[src/rtl/ram_arb_pkg.sv]
// ram_arb_pkg: FSM state encoding and default bit-region base for ram_arbiter.
// The RMW states exist only when RAM_ARB_BITOP_EN is defined.
package ram_arb_pkg;
`ifdef RAM_ARB_BITOP_EN
    typedef enum logic [1:0] {IDLE, ACC, RMW_RD, RMW_WR} state_t;
`else
    typedef enum logic [1:0] {IDLE, ACC} state_t;
`endif
    localparam logic [7:0] BIT_BASE_DEFAULT = 8'h20;
endpackage

[src/rtl/ram_arb_rr.sv]
// ram_arb_rr: two-requester round-robin pick; favours core out of reset.
module ram_arb_rr
    import ram_arb_pkg::*;
(
    input  logic clock,
    input  logic reset,
    input  logic core_req,
    input  logic dbg_req,
    input  logic grant,
    output logic pick_dbg
);
    logic favour_dbg;
    assign pick_dbg = dbg_req & (~core_req | favour_dbg);
    always_ff @(posedge clock) begin
        if (reset)
            favour_dbg <= 1'b0;
        else if (grant & (core_req | dbg_req))
            favour_dbg <= ~pick_dbg;
    end
endmodule

[src/rtl/ram_arbiter.sv]
// ram_arbiter: round-robin core/debug arbiter in front of a single data RAM.
// Define RAM_ARB_BITOP_EN to compile in core bit read-modify-write operations.
module ram_arbiter
    import ram_arb_pkg::*;
#(
    parameter logic [7:0] BIT_BASE = BIT_BASE_DEFAULT
) (
    input  logic       clock,
    input  logic       reset,
    input  logic       core_req,
    input  logic       core_we,
    input  logic       core_bit,
    input  logic [7:0] core_addr,
    input  logic [7:0] core_wdata,
    output logic       core_gnt,
    output logic       core_done,
    output logic       core_err,
    output logic [7:0] core_rdata,
    input  logic       dbg_req,
    input  logic       dbg_we,
    input  logic [7:0] dbg_addr,
    input  logic [7:0] dbg_wdata,
    output logic       dbg_gnt,
    output logic       dbg_done,
    output logic [7:0] dbg_rdata,
    output logic       ram_rd_en_data,
    output logic       ram_wr_en_data,
    output logic [7:0] ram_rd_addr,
    output logic [7:0] ram_wr_addr,
    output logic [7:0] ram_wr_byte,
    input  logic [7:0] ram_rd_byte
);
    state_t state, state_n;
    logic pick_dbg, any_req, cap_dbg, cap_we;
    logic [7:0] cap_addr, cap_wdata;
    assign any_req = core_req | dbg_req;
    ram_arb_rr u_rr (
        .clock    (clock),
        .reset    (reset),
        .core_req (core_req),
        .dbg_req  (dbg_req),
        .grant    (state == IDLE),
        .pick_dbg (pick_dbg)
    );
`ifdef RAM_ARB_BITOP_EN
    logic win_bit, sfr_rej, err_q;
    logic [7:0] rmw_byte, bit_byte, bit_merged;
    assign win_bit = ~pick_dbg & core_bit & core_we;
    assign sfr_rej = (state == IDLE) & any_req & win_bit & core_addr[7];
    assign core_err = err_q;
    assign bit_byte = BIT_BASE + {4'd0, cap_addr[6:3]};
    assign bit_merged = (rmw_byte & ~(8'd1 << cap_addr[2:0])) | ({7'd0, cap_wdata[0]} << cap_addr[2:0]);
    always_ff @(posedge clock) begin
        if (reset) begin
            err_q <= 1'b0;
            rmw_byte <= 8'h00;
        end else begin
            err_q <= sfr_rej;
            if (state == RMW_RD) rmw_byte <= ram_rd_byte;
        end
    end
`else
    localparam logic [7:0] UNUSED_BASE = BIT_BASE;
    logic unused_bit;
    assign unused_bit = core_bit;
    assign core_err = 1'b0;
`endif
    always_ff @(posedge clock) begin
        if (reset) begin
            state <= IDLE;
            cap_dbg <= 1'b0;
            cap_we <= 1'b0;
            cap_addr <= 8'h00;
            cap_wdata <= 8'h00;
            core_done <= 1'b0;
            dbg_done <= 1'b0;
            core_rdata <= 8'h00;
            dbg_rdata <= 8'h00;
        end else begin
            state <= state_n;
            core_done <= 1'b0;
            dbg_done <= 1'b0;
            if (state == IDLE && any_req) begin
                cap_dbg <= pick_dbg;
                cap_we <= pick_dbg ? dbg_we : core_we;
                cap_addr <= pick_dbg ? dbg_addr : core_addr;
                cap_wdata <= pick_dbg ? dbg_wdata : core_wdata;
            end
            if (state == ACC) begin
                core_done <= ~cap_dbg;
                dbg_done <= cap_dbg;
                if (!cap_we && cap_dbg) dbg_rdata <= ram_rd_byte;
                if (!cap_we && !cap_dbg) core_rdata <= ram_rd_byte;
            end
`ifdef RAM_ARB_BITOP_EN
            if (sfr_rej) core_done <= 1'b1;
            if (state == RMW_WR) begin
                core_done <= 1'b1;
                core_rdata <= {7'd0, cap_wdata[0]};
            end
`endif
        end
    end
    // Writes are gated by reset so an access interrupted by reset never lands.
    always_comb begin
        state_n = state;
        core_gnt = 1'b0;
        dbg_gnt = 1'b0;
        ram_rd_en_data = 1'b0;
        ram_wr_en_data = 1'b0;
        ram_rd_addr = 8'h00;
        ram_wr_addr = 8'h00;
        ram_wr_byte = 8'h00;
        case (state)
            IDLE: begin
`ifdef RAM_ARB_BITOP_EN
                if (any_req) state_n = !win_bit ? ACC : core_addr[7] ? IDLE : RMW_RD;
`else
                if (any_req) state_n = ACC;
`endif
            end
            ACC: begin
                core_gnt = ~cap_dbg;
                dbg_gnt = cap_dbg;
                ram_rd_en_data = ~cap_we;
                ram_wr_en_data = cap_we & ~reset;
                ram_rd_addr = cap_addr;
                ram_wr_addr = cap_addr;
                ram_wr_byte = cap_wdata;
                state_n = IDLE;
            end
`ifdef RAM_ARB_BITOP_EN
            RMW_RD: begin
                core_gnt = 1'b1;
                ram_rd_en_data = 1'b1;
                ram_rd_addr = bit_byte;
                state_n = RMW_WR;
            end
            RMW_WR: begin
                core_gnt = 1'b1;
                ram_wr_en_data = ~reset;
                ram_wr_addr = bit_byte;
                ram_wr_byte = bit_merged;
                state_n = IDLE;
            end
`endif
            default: state_n = IDLE;
        endcase
    end
endmodule
[config.mk]
export PLATFORM = ihp-sg13g2
export DESIGN_NAME = ram_arbiter
export DESIGN_NICKNAME = d
export VERILOG_FILES = /design/src/rtl/ram_arb_pkg.sv /design/src/rtl/ram_arb_rr.sv /design/src/rtl/ram_arbiter.sv
export SDC_FILE = /design/constraint.sdc
export NUM_CORES = 1
export LEC_CHECK = 0
export BUFFER_PORTS_ARGS = -buffer_cell sg13g2_buf_2
export CAP_MARGIN = 20
export CORE_UTILIZATION = 46
export DETAILED_ROUTE_END_ITERATION = 8
export PLACE_DENSITY = 0.77
export SYNTH_ARGS = -nofsm -noshare
export SYNTH_HDL_FRONTEND = slang
export SYNTH_SLANG_ARGS = --single-unit
[constraint.sdc]
create_clock -name clock -period 0.9 [get_ports clock]
set_clock_uncertainty 0.2 [all_clocks]
set_input_delay 0.135 -clock clock [delete_from_list [all_inputs] [get_ports clock]]
set_output_delay 0.135 -clock clock [all_outputs]
set_load 0.01 [all_outputs]
=== Word-level counts from Yosys, hierarchy flattened ===
Index checks and enable logic that the tools add are counted.

* Logic and storage cells: 39
* Register bits after elaboration: 38

* Bitwise gates (word level): 11
* Muxes and demuxes: 9
* Reductions and logical operators: 9

{| class="wikitable"
|+ Operators by type and width
! operator !! number
|-
| 8-bit two-way mux || 4
|-
| 1-bit inverter || 6
|-
| 1-bit two-way mux || 5
|-
| 2-bit AND reduction || 2
|-
| 1-bit bitwise AND || 3
|-
| 1-bit logical AND || 3
|-
| 1-bit logical NOT || 2
|-
| 2-bit logical NOT || 1
|-
| 1-bit OR || 2
|-
| 2-bit OR reduction || 1
|}

=== Depth between registers and ports, before layout ===
Gate-level depths: netlist of the first run.

* Word-level depth: 4
* Depth in mapped cells: 7
* Depth with buffers taken out: 4

=== Modules after synthesis ===
A second synthesis of the first run with hierarchy kept.

* Cell total of the unflattened synthesis: 213
* Area total of the unflattened synthesis: 3806.6 µm²

{| class="wikitable"
|+ By module, submodules not included
! module !! cells each !! area each (µm²) !! sequential area each (µm²) !! instances
|-
| ram_arbiter || 205 || 3695.9 || 1812.6 || 1
|-
| ram_arb_rr || 8 || 110.7 || 49.0 || 1
|}

=== Least setup slack after synthesis of the first run ===
Ideal clock, no wire load.

* Path kind: flip-flop to output port
* From: reg state[0]
* To: out ram_wr_addr[7]
* Slack: -83 ps
* Cell stages (with the launch flop): 6
* Arrival: 648 ps
* Cells stage by stage: dfrbpq_1 -> buf_8 -> inv_8 -> buf_1 -> nor2_1 -> buf_1

* Word-level cells in the longest chain between the ends: 1

{| class="wikitable"
|+ Ends and longest elaborated chain
! item !! RTL line !! text
|-
| start, declared || ram_arbiter.sv:33 || <nowiki>state_t state, state_n;</nowiki>
|-
| start signal, assigned || ram_arbiter.sv:80 || <nowiki>state <= state_n;</nowiki>
|-
| 8-bit two-way mux || -- ||
|-
| end, declared || ram_arbiter.sv:29 || <nowiki>output logic [7:0] ram_wr_addr,</nowiki>
|}

Every way passes these cells.

=== Worst setup path in the final report of the first run ===
* From: reg state[0]
* To: out ram_rd_addr[7]

* Word-level cells in the longest chain between the ends: 1

{| class="wikitable"
|+ Ends and longest elaborated chain
! item !! RTL line !! text
|-
| 8-bit two-way mux || ram_arbiter.sv:114 || <nowiki>case (state)</nowiki>
|-
| end, declared || ram_arbiter.sv:28 || <nowiki>output logic [7:0] ram_rd_addr,</nowiki>
|}

Every way passes these cells.

==> impl_metrics.env, run 1 <==
export IMPL_finalSetupTns_ns=-11.36
export IMPL_wire_per_inst_microns=23.7
export IMPL_grt_pass1_wl_mm=16.1
export IMPL_fmax_ghz=0.873
export IMPL_io_pins=94
export IMPL_die_w_microns=128
export IMPL_coreArea_sq_um=8400
export IMPL_taps=0
export IMPL_place_gp_congestion=0.554
export IMPL_die_area_sq_um=16500
export IMPL_dpl_instance_area_sq_um=5330
export IMPL_hp_class="primary input to flop"
export IMPL_p_leak_uw=0.186
export IMPL_place_port_buffers=91
export IMPL_final_hold_viol_count=0
export IMPL_postSynthCellCount=248
export IMPL_cts_inserted_buffers=9
export IMPL_die_h_microns=128
export IMPL_setup_violations=65
export IMPL_ant_nets=0
export IMPL_hpwl_mm=7.75
export IMPL_maxSlewViolCount=0
export IMPL_arrival_ns=0.81
export IMPL_fin_cells=447
export IMPL_insertion_delay_ns=0.22
export IMPL_end_kind="output port"
export IMPL_grt_start_max_net_pins=9
export IMPL_cts_tree="done"
export IMPL_max_cap_violations=0
export IMPL_track_usage_pct=8.87
export IMPL_grt_pass1_vias=2450
export IMPL_ys_seq_area_share_pct=46.5
export IMPL_ys_seq_elements=38
export IMPL_wl_metal2_mm=6.22
export IMPL_multiInputGateArea_sq_um=1630
export IMPL_status="finished with violations"
export IMPL_violations="negative setup slack"
export IMPL_seqCellArea_sq_um=1870
export IMPL_synth_area_sq_um=4010
export IMPL_vias_per_cell=5.40
export IMPL_ir_drop_mv=8.98
export IMPL_antenna_found_initial=0
export IMPL_slew_headroom_pct=92.7
export IMPL_drtIter0Drc=240
export IMPL_clock_sinks=38
export IMPL_final_nets=489
export IMPL_pre_cts_ws_ns=-0.160
export IMPL_rows=24
export IMPL_syn_avg_cell_area_sq_um=16.2
export IMPL_n_antenna_cell=0
export IMPL_cp_max_fo=5
export IMPL_firstDrtPassIters=4
export IMPL_cts_root_buf="buf_4"
export IMPL_totalPowerFinal_uw=4140
export IMPL_initial_core_util_pct=47.7
export IMPL_start_kind="flop"
export IMPL_fanout_violations=0
export IMPL_finalWorstSetupSlack_ns=-0.246
export IMPL_stdcell_area_sq_um=6390
export IMPL_area_growth_pct=59.4
export IMPL_min_period_ns=1.15
export IMPL_htreeDepth=3
export IMPL_wl_metal3_mm=4.04
export IMPL_num_fill_cells=359
export IMPL_fin_crit_sh_pct=127
export IMPL_overflow=0
export IMPL_route_metal4_wl_microns=311
export IMPL_ys_warnings_count=1
export IMPL_yosysUniqueCellTypes=22
export IMPL_drive_gt1_share_pct=38.0
export IMPL_critPathKind="flop to output port"
export IMPL_drc=0
export IMPL_power_density_nw_per_um2=648
export IMPL_required_ns=0.56
export IMPL_vias=2415
export IMPL_drt_total_wl_mm=10.6
export IMPL_rsz0062_at_grt="yes"
export IMPL_crit_start="state[0]"
export IMPL_place_inst=394
export IMPL_r2r_start="state[0]"
export IMPL_worstHoldStart="reset"
export IMPL_worst_slew_pin_slew_ns=0.182
export IMPL_clk_pin_slew_ns=0.04
export IMPL_clockBufferDepth=2
[path summary, 6_finish.rpt]
path / slack [ns] / end / cells after the start
hold / removal: 0.03 / cap_addr[6] / 3
setup reg to reg: -0.20 / core_rdata[0] / 6
setup / recovery: -0.25 / ram_rd_addr[7] / 6
hold reg to reg: 0.10 / dbg_rdata[1] / 2
[metal layers]
metal,up-vias,global-route usage [%],part of all wire [%]
Metal1,1254,-,-
Metal2,1070,25.4,59
Metal3,89,11.7,38
Metal4,2,0.0581,2.9
Metal5,-,0,0.12
[cells in the mapped netlist]
library cell,count,share of area (%)
buf_2,6,1.4
nand2b_2,2,0.72
buf_1,19,3.4
inv_8,2,0.91
and2_1,19,4.3
tielo,1,0.18
nor3_1,2,0.45
a221oi_1,34,12
dfrbpq_1,38,46
o21ai_1,28,6.3
nand3_1,9,2.0
buf_4,2,0.72
nor2_1,20,3.6
nand2_1,9,1.6
nand3b_1,9,2.9
inv_2,1,0.18
buf_8,9,5.3
a21oi_1,18,4.1
inv_4,1,0.27
tiehi,1,0.18
inv_1,17,2.3
nor2b_2,1,0.32
[worst max-delay path, cell delays in order, from the launching register on]
cell and delay, ns:
dfrbpq_2 0.19, buf_8 0.08, inv_8 0.03, buf_16 0.07, buf_16 0.07, nor2_2 0.05
buf_2 0.09
[registers in the layout, indices dropped and copies added, names as in the netlist]
name and count:
cap_addr 8, cap_wdata 8, core_rdata 8, dbg_rdata 8, cap_dbg 1, cap_we 1
core_done 1, dbg_done 1, state 1, u_rr.favour_dbg 1
[placed cells by master (no fill, tap or decap)]
cell type      Yosys  layout
inv_8              2       2
dfrbpq_1          38      35
buf_2              6     100
a21oi_1           18      17
inv_4              1       1
buf_16             0       6
buf_4              2      18
dfrbpq_2           0       3
nand2b_2           2       2
o21ai_1           28      28
nor2_1            20       2
and2_1            19      19
nor2b_2            1       1
tiehi              1      38
a221oi_1          34      34
nand3b_1           9       9
buf_1             19      31
nand2_1            9       9
nand3_1            9       9
inv_1             17      19
buf_8              9      15
a21oi_2            0       1
tielo              1       1
inv_2              1       1
dlygate4sd3_1      0      26
nor3_2             0       2
nor2_2             0      18
[cells by family (layout without fill, tap and decap cells)]
| group | count (synthesis) | after routing | synth area share, % |
|---|---|---|---|
| AO/OA/AOI/OAI | 80 | 80 | 22.7 |
| AND/OR/NAND/NOR | 71 | 71 | 15.9 |
| buffers and inverters | 57 | 219 | 14.5 |
| flip-flops | 38 | 38 | 46.5 |
| other | 2 | 39 | 0.362 |
[through the flow]
stage          utilization [%]  hold slack (ns)
3_3_place_gp              63.4           0.0856
5_1_grt                   76.0           0.0246
6_report                  76.0           0.0341
2_1_floorplan                -           0.0443
4_1_cts                   74.9           0.0108
3_5_place_dp              63.4           0.0904
[report_power, final]
part	switching, uW	internal [uW]
logic	384	472
clock network	408	436
registers	24.6	2420
[layout make-up]
| class | instances | area share [%] |
|---|---|---|
| Clock buffer | 14 | 2.61 |
| Clock inverter | 2 | 0.170 |
| Inverter | 21 | 2.30 |
| Multi-Input combinational cell | 151 | 25.6 |
| Sequential cell | 38 | 29.2 |
| Tie cell | 39 | 4.43 |
| Timing Repair Buffer | 182 | 35.7 |
[timing repair]
item                       4_1_cts  5_1_grt
hold endpoints to repair        34        0
hold buffers                    26        0
gates resized for setup         32       18
setup buffers                   11        3
setup endpoints to repair       64       67
pin swaps                       40       13
Note: power is estimated with default switching activity, not from simulation.
==> run 2: changes to the inputs <==
Settings changed: CORE_UTILIZATION 46 to 54, PLACE_DENSITY 0.77 to 0.86.
Clock period 0.9 ns to 1.4 ns, I/O delays scaled along.
==> run 2 against run 1 <==
Net effect:
- the run now ends clean
- via count down 7.4%
- power shrank 41%
- design area shrank 14%
- sequential share of layout area grew 4.7 points
- sequential cell count unchanged
- hold slack worse by 0.015 ns
- global-route usage is 0.25 points higher
- cell count decreased by 7.6%
- critical path depth down 2
- first-iteration DRC count down 9.2%
==> impl_metrics.env, run 2 (same netlist as run 1, synthesis figures left out) <==
export IMPL_status="completed"
export IMPL_power_density_nw_per_um2=443
export IMPL_layout_common_cells="buf_2 (96), tiehi (38), dfrbpq_1 (37)"
export IMPL_antenna_found_initial=0
export IMPL_grt_pass1_wl_mm=14.7
export IMPL_die_h_microns=121
export IMPL_hp_class="primary input to flop"
export IMPL_p_switching_uw=460
export IMPL_final_nets=460
export IMPL_io_pins=94
export IMPL_dpl_instance_area_sq_um=4940
export IMPL_clock_sinks=38
export IMPL_cp_max_fo=8
export IMPL_pwr_share_seq_pct=64.6
export IMPL_worst_slew_pin_slew_ns=0.178
export IMPL_clockBufferDepth=2
export IMPL_end_kind="output port"
export IMPL_initial_core_util_pct=56.4
export IMPL_place_gp_congestion=0.545
export IMPL_area_growth_pct=37.2
export IMPL_stdcell_area_sq_um=5500
export IMPL_slew_headroom_pct=92.9
export IMPL_insertion_delay_ns=0.22
export IMPL_cts_inserted_buffers=9
export IMPL_wire_per_inst_microns=23.0
export IMPL_cp_slowest_cell="dlygate4sd3_1"
export IMPL_required_ns=0.99
export IMPL_rsz0062_at_grt="no"
export IMPL_grt_pass1_vias=2244
export IMPL_drt_total_wl_mm=9.50
export IMPL_cts_root_buf="buf_4"
export IMPL_setup_violations=0
export IMPL_overflow=0
export IMPL_p_leak_uw=0.136
export IMPL_arrival_ns=0.89
export IMPL_grt_start_max_net_pins=9
export IMPL_min_period_ns=1.30
export IMPL_final_common_cell="buf_2"
export IMPL_pwr_share_comb_pct=16.0
export IMPL_cts_tree="done"
export IMPL_vias=2237
export IMPL_final_hold_viol_count=0
export IMPL_slowest_delay_ns=0.36
export IMPL_crit_path_frequent_cell="buf_2"
export IMPL_rows=22
export IMPL_vias_per_cell=5.42
export IMPL_drtIter0Drc=218
export IMPL_fin_crit_sh_pct=93.2
export IMPL_hpwl_mm=7.17
export IMPL_start_kind="primary input"
export IMPL_fanout_violations=0
export IMPL_fmax_ghz=0.767
export IMPL_max_cap_violations=0
export IMPL_switching_share_pct=18.9
export IMPL_drive_gt1_share_pct=27.4
export IMPL_htreeDepth=3
export IMPL_p_int_uw=1980
export IMPL_die_area_sq_um=14700
export IMPL_place_port_buffers=91
export IMPL_maxSlewViolCount=0
export IMPL_taps=0
export IMPL_clk_pin_slew_ns=0.04
export IMPL_drc=0
export IMPL_clockPowerShare_pct=19.5
export IMPL_crit_buf_inv=3
export IMPL_path_cells="dlygate4sd3_1 -> buf_2 -> nor3_1 -> buf_2"
export IMPL_path_delay_family="buffers and inverters"
export IMPL_cts_setup_buffers=0
export IMPL_critPathKind="primary input to output port"
export IMPL_die_w_microns=121
export IMPL_finalSetupTns_ns=0
export IMPL_firstDrtPassIters=4
export IMPL_n_antenna_cell=0
export IMPL_track_usage_pct=9.12
export IMPL_ir_drop_mv=3.04
export IMPL_coreArea_sq_um=7110
export IMPL_ant_nets=0
run 2: cell type report:
cell class | instances | area (sq um)
clock buffer | 9 | 131
fill | 329 | 1610
timing repair buffer | 153 | 1510
multi-input combinational | 151 | 1550
tie | 39 | 283
inverter | 21 | 147
sequential | 38 | 1860
clock inverter | 2 | 10.9
run 2: per-layer routing:
metal | part of all wire [%] | wire length (microns) | up-vias | global-route usage [%]
Metal1 | - | - | 1193 | -
Metal2 | 58 | 5550 | 973 | 25.8
Metal3 | 39 | 3670 | 69 | 12.3
Metal4 | 2.8 | 262 | 2 | 0
Metal5 | 0.12 | 11 | - | 0
run 2: power groups by stage:
stage               sequential (uW)  clock [uW]  combinational, uW
floorplan                      1590           0                238
global placement               1590           0                326
detailed placement             1590           0                337
CTS                            1570         488                381
global route                   1580         530                427
finish                         1570         474                389
run 2: worst paths after layout:
kind / end / startpoint / slack, ns / cells after the start
max reg2reg: cap_wdata[0] / u_rr.favour_dbg / 0.25 / 4
min reg2reg: dbg_rdata[0] / dbg_rdata[0] / 0.10 / 2
max: ram_wr_en_data / reset / 0.1 / 4
min: cap_wdata[0] / core_wdata[0] / 0.02 / 3
run 2: metrics by stage:
stage	setup WS [ns]	hold WS (ns)	power, uW	utilization (%)	std cells
final	0.0956	0.0191	2440	77.3	413
after global routing	0.0509	0.0000872	2530	77.3	413
after CTS	0.0357	0.00881	2440	77.3	413
after detailed placement	0.147	0.0940	1930	69.6	377
after global placement	0.200	0.0860	1910	69.6	377
after floorplan	0.342	0.0859	1820	-	285
run 2: repair_timing:
| action | 4_1_cts | 5_1_grt |
|---|---|---|
| endpoints found under the setup margin | 0 | 16 |
| endpoints found under the hold margin | 32 | 0 |
| resized for setup | 0 | 1 |
| hold buffers | 25 | 0 |
run 2: tightest hold or removal path: stages:
cell      delay [ns]
buf_2           0.06
o21ai_1         0.05
a221oi_1        0.08
==> run 3: changes to the inputs <==
Settings changed: CTS_CLUSTER_DIAMETER set to 60, REMOVE_ABC_BUFFERS set to 1.
==> run 3 against run 2 <==
Net effect:
- design area grew 0.56%
- sequential power about the same
- largest power group unchanged
- sequential cell count unchanged
- maximum frequency down 0.70%
- sequential share of layout area shrank 0.19 points
- non-clock buffer count grew 3
- cell count is 0.73% higher
==> impl_metrics.env, run 3 (same netlist as run 1, synthesis figures left out) <==
export IMPL_place_gp_congestion=0.555
export IMPL_slowest_delay_ns=0.24
export IMPL_final_hold_viol_count=0
export IMPL_end_kind="output port"
export IMPL_antenna_found_initial=0
export IMPL_firstDrtPassIters=5
export IMPL_rsz0062_at_grt="no"
export IMPL_drive_gt1_share_pct=27.2
export IMPL_drt_total_wl_mm=9.77
export IMPL_htreeDepth=3
export IMPL_power_density_nw_per_um2=443
export IMPL_fmax_ghz=0.761
export IMPL_finalSetupTns_ns=0
export IMPL_die_area_sq_um=14700
export IMPL_status="completed"
export IMPL_worst_slew_pin_slew_ns=0.241
export IMPL_fin_crit_sh_pct=93.8
export IMPL_min_period_ns=1.31
export IMPL_path_delay_family="buffers and inverters"
export IMPL_track_usage_pct=9.42
export IMPL_start_kind="flop"
export IMPL_insertion_delay_ns=0.22
export IMPL_drtIter0Drc=221
export IMPL_grt_start_max_net_pins=9
export IMPL_cts_inserted_buffers=9
export IMPL_coreArea_sq_um=7110
export IMPL_taps=0
export IMPL_setup_violations=0
export IMPL_cts_tree="done"
export IMPL_clockBufferDepth=2
export IMPL_n_antenna_cell=0
export IMPL_initial_core_util_pct=56.4
export IMPL_wire_per_inst_microns=23.5
export IMPL_grt_pass1_vias=2281
export IMPL_wl_metal3_mm=4.07
export IMPL_crit_buf_inv=3
export IMPL_maxSlewViolCount=0
export IMPL_clk_pin_slew_ns=0.04
export IMPL_arrival_ns=0.90
export IMPL_cp_slowest_cell="dfrbpq_2"
export IMPL_overflow=0
export IMPL_route_metal4_wl_microns=597
export IMPL_rows=22
export IMPL_slew_headroom_pct=90.4
export IMPL_stdcell_area_sq_um=5530
export IMPL_vias=2295
export IMPL_grt_pass1_wl_mm=15.1
export IMPL_dpl_instance_area_sq_um=4960
export IMPL_cp_max_fo=8
export IMPL_pre_cts_ws_ns=0.160
export IMPL_final_nets=463
export IMPL_place_port_buffers=91
export IMPL_ant_nets=0
export IMPL_layout_common_cells="buf_2 (96), tiehi (38), dfrbpq_1 (37)"
export IMPL_cts_root_buf="buf_4"
export IMPL_p_leak_uw=0.140
export IMPL_required_ns=0.99
export IMPL_hp_class="flop to flop"
export IMPL_vias_per_cell=5.52
export IMPL_wl_metal2_mm=5.10
export IMPL_clock_sinks=38
export IMPL_max_cap_violations=0
export IMPL_fanout_violations=0
export IMPL_critPathKind="flop to output port"
export IMPL_hpwl_mm=7.17
export IMPL_crit_path_frequent_cell="buf_2"
export IMPL_final_common_cell="buf_2"
export IMPL_area_growth_pct=38.0
export IMPL_die_w_microns=121
export IMPL_finalWorstSetupSlack_ns=0.0865
export IMPL_die_h_microns=121
export IMPL_io_pins=94
export IMPL_ir_drop_mv=5.26
export IMPL_drc=0
export IMPL_path_cells="buf_2 -> buf_1 -> and2_1 -> buf_2"
[run 3: cell types whose count changed in the layout (fill, tap and decap cells not counted)]
cell and change:
buf_1 +2, dlygate4sd3_1 +1
[run 3: worst reg2reg max path, delay by kind of cell, from the launching register on]
kind	cells	stage delay, ns
DFF	1	0.24
buffers and inverters	2	0.31
AOI/OAI and AO/OA	2	0.25
[run 3: layer usage]
metal | GRT usage, % | share of wire, % | up-vias
Metal1 | - | - | 1193
Metal2 | 25.0 | 52 | 987
Metal3 | 13.8 | 42 | 115
Metal4 | 0.195 | 6.1 | 0
Metal5 | 0 | 0 | -
[run 3: layout make-up]
cell class | instances | area (sq um)
Fill cell | 297 | 1580
Sequential cell | 38 | 1860
Multi-Input combinational cell | 151 | 1550
Tie cell | 39 | 283
Clock buffer | 9 | 131
Inverter | 21 | 147
Clock inverter | 2 | 10.9
Timing Repair Buffer | 156 | 1540
[run 3: power breakdown]
part | switching [uW] | total, uW | internal (uW)
combinational | 207 | 392 | 185
sequential | 18.4 | 1570 | 1550
clock | 243 | 482 | 240
total | 468 | 2450 | 1980
[run 3: final timing paths]
check / from / endpoint / slack (ns) / cells past startpoint
setup / recovery: state[0] / dbg_gnt / 0.09 / 4
setup reg to reg: state[0] / cap_wdata[4] / 0.26 / 4
hold / removal: dbg_rdata[0] / dbg_rdata[0] / 0.10 / 2
hold reg to reg: dbg_rdata[0] / dbg_rdata[0] / 0.10 / 2
[run 3: repair_timing]
action / in CTS / in global routing
hold endpoints to repair: 33 / 0
setup endpoints to repair: 1 / 13
pin swaps: 0 / 0
resized for setup: 1 / 1
hold buffers: 26 / 0
setup buffers: 0 / 0
gates cloned: 0 / 0
[run 3: through the flow]
stage	hold WS, ns	cells	util (%)	power [uW]
2_1_floorplan	0.0627	249	-	1760
3_3_place_gp	0.0856	379	69.8	1910
3_5_place_dp	0.0904	379	69.8	1930
4_1_cts	0.0971	416	77.8	2450
5_1_grt	0.114	416	77.8	2540
6_report	0.100	416	77.8	2450
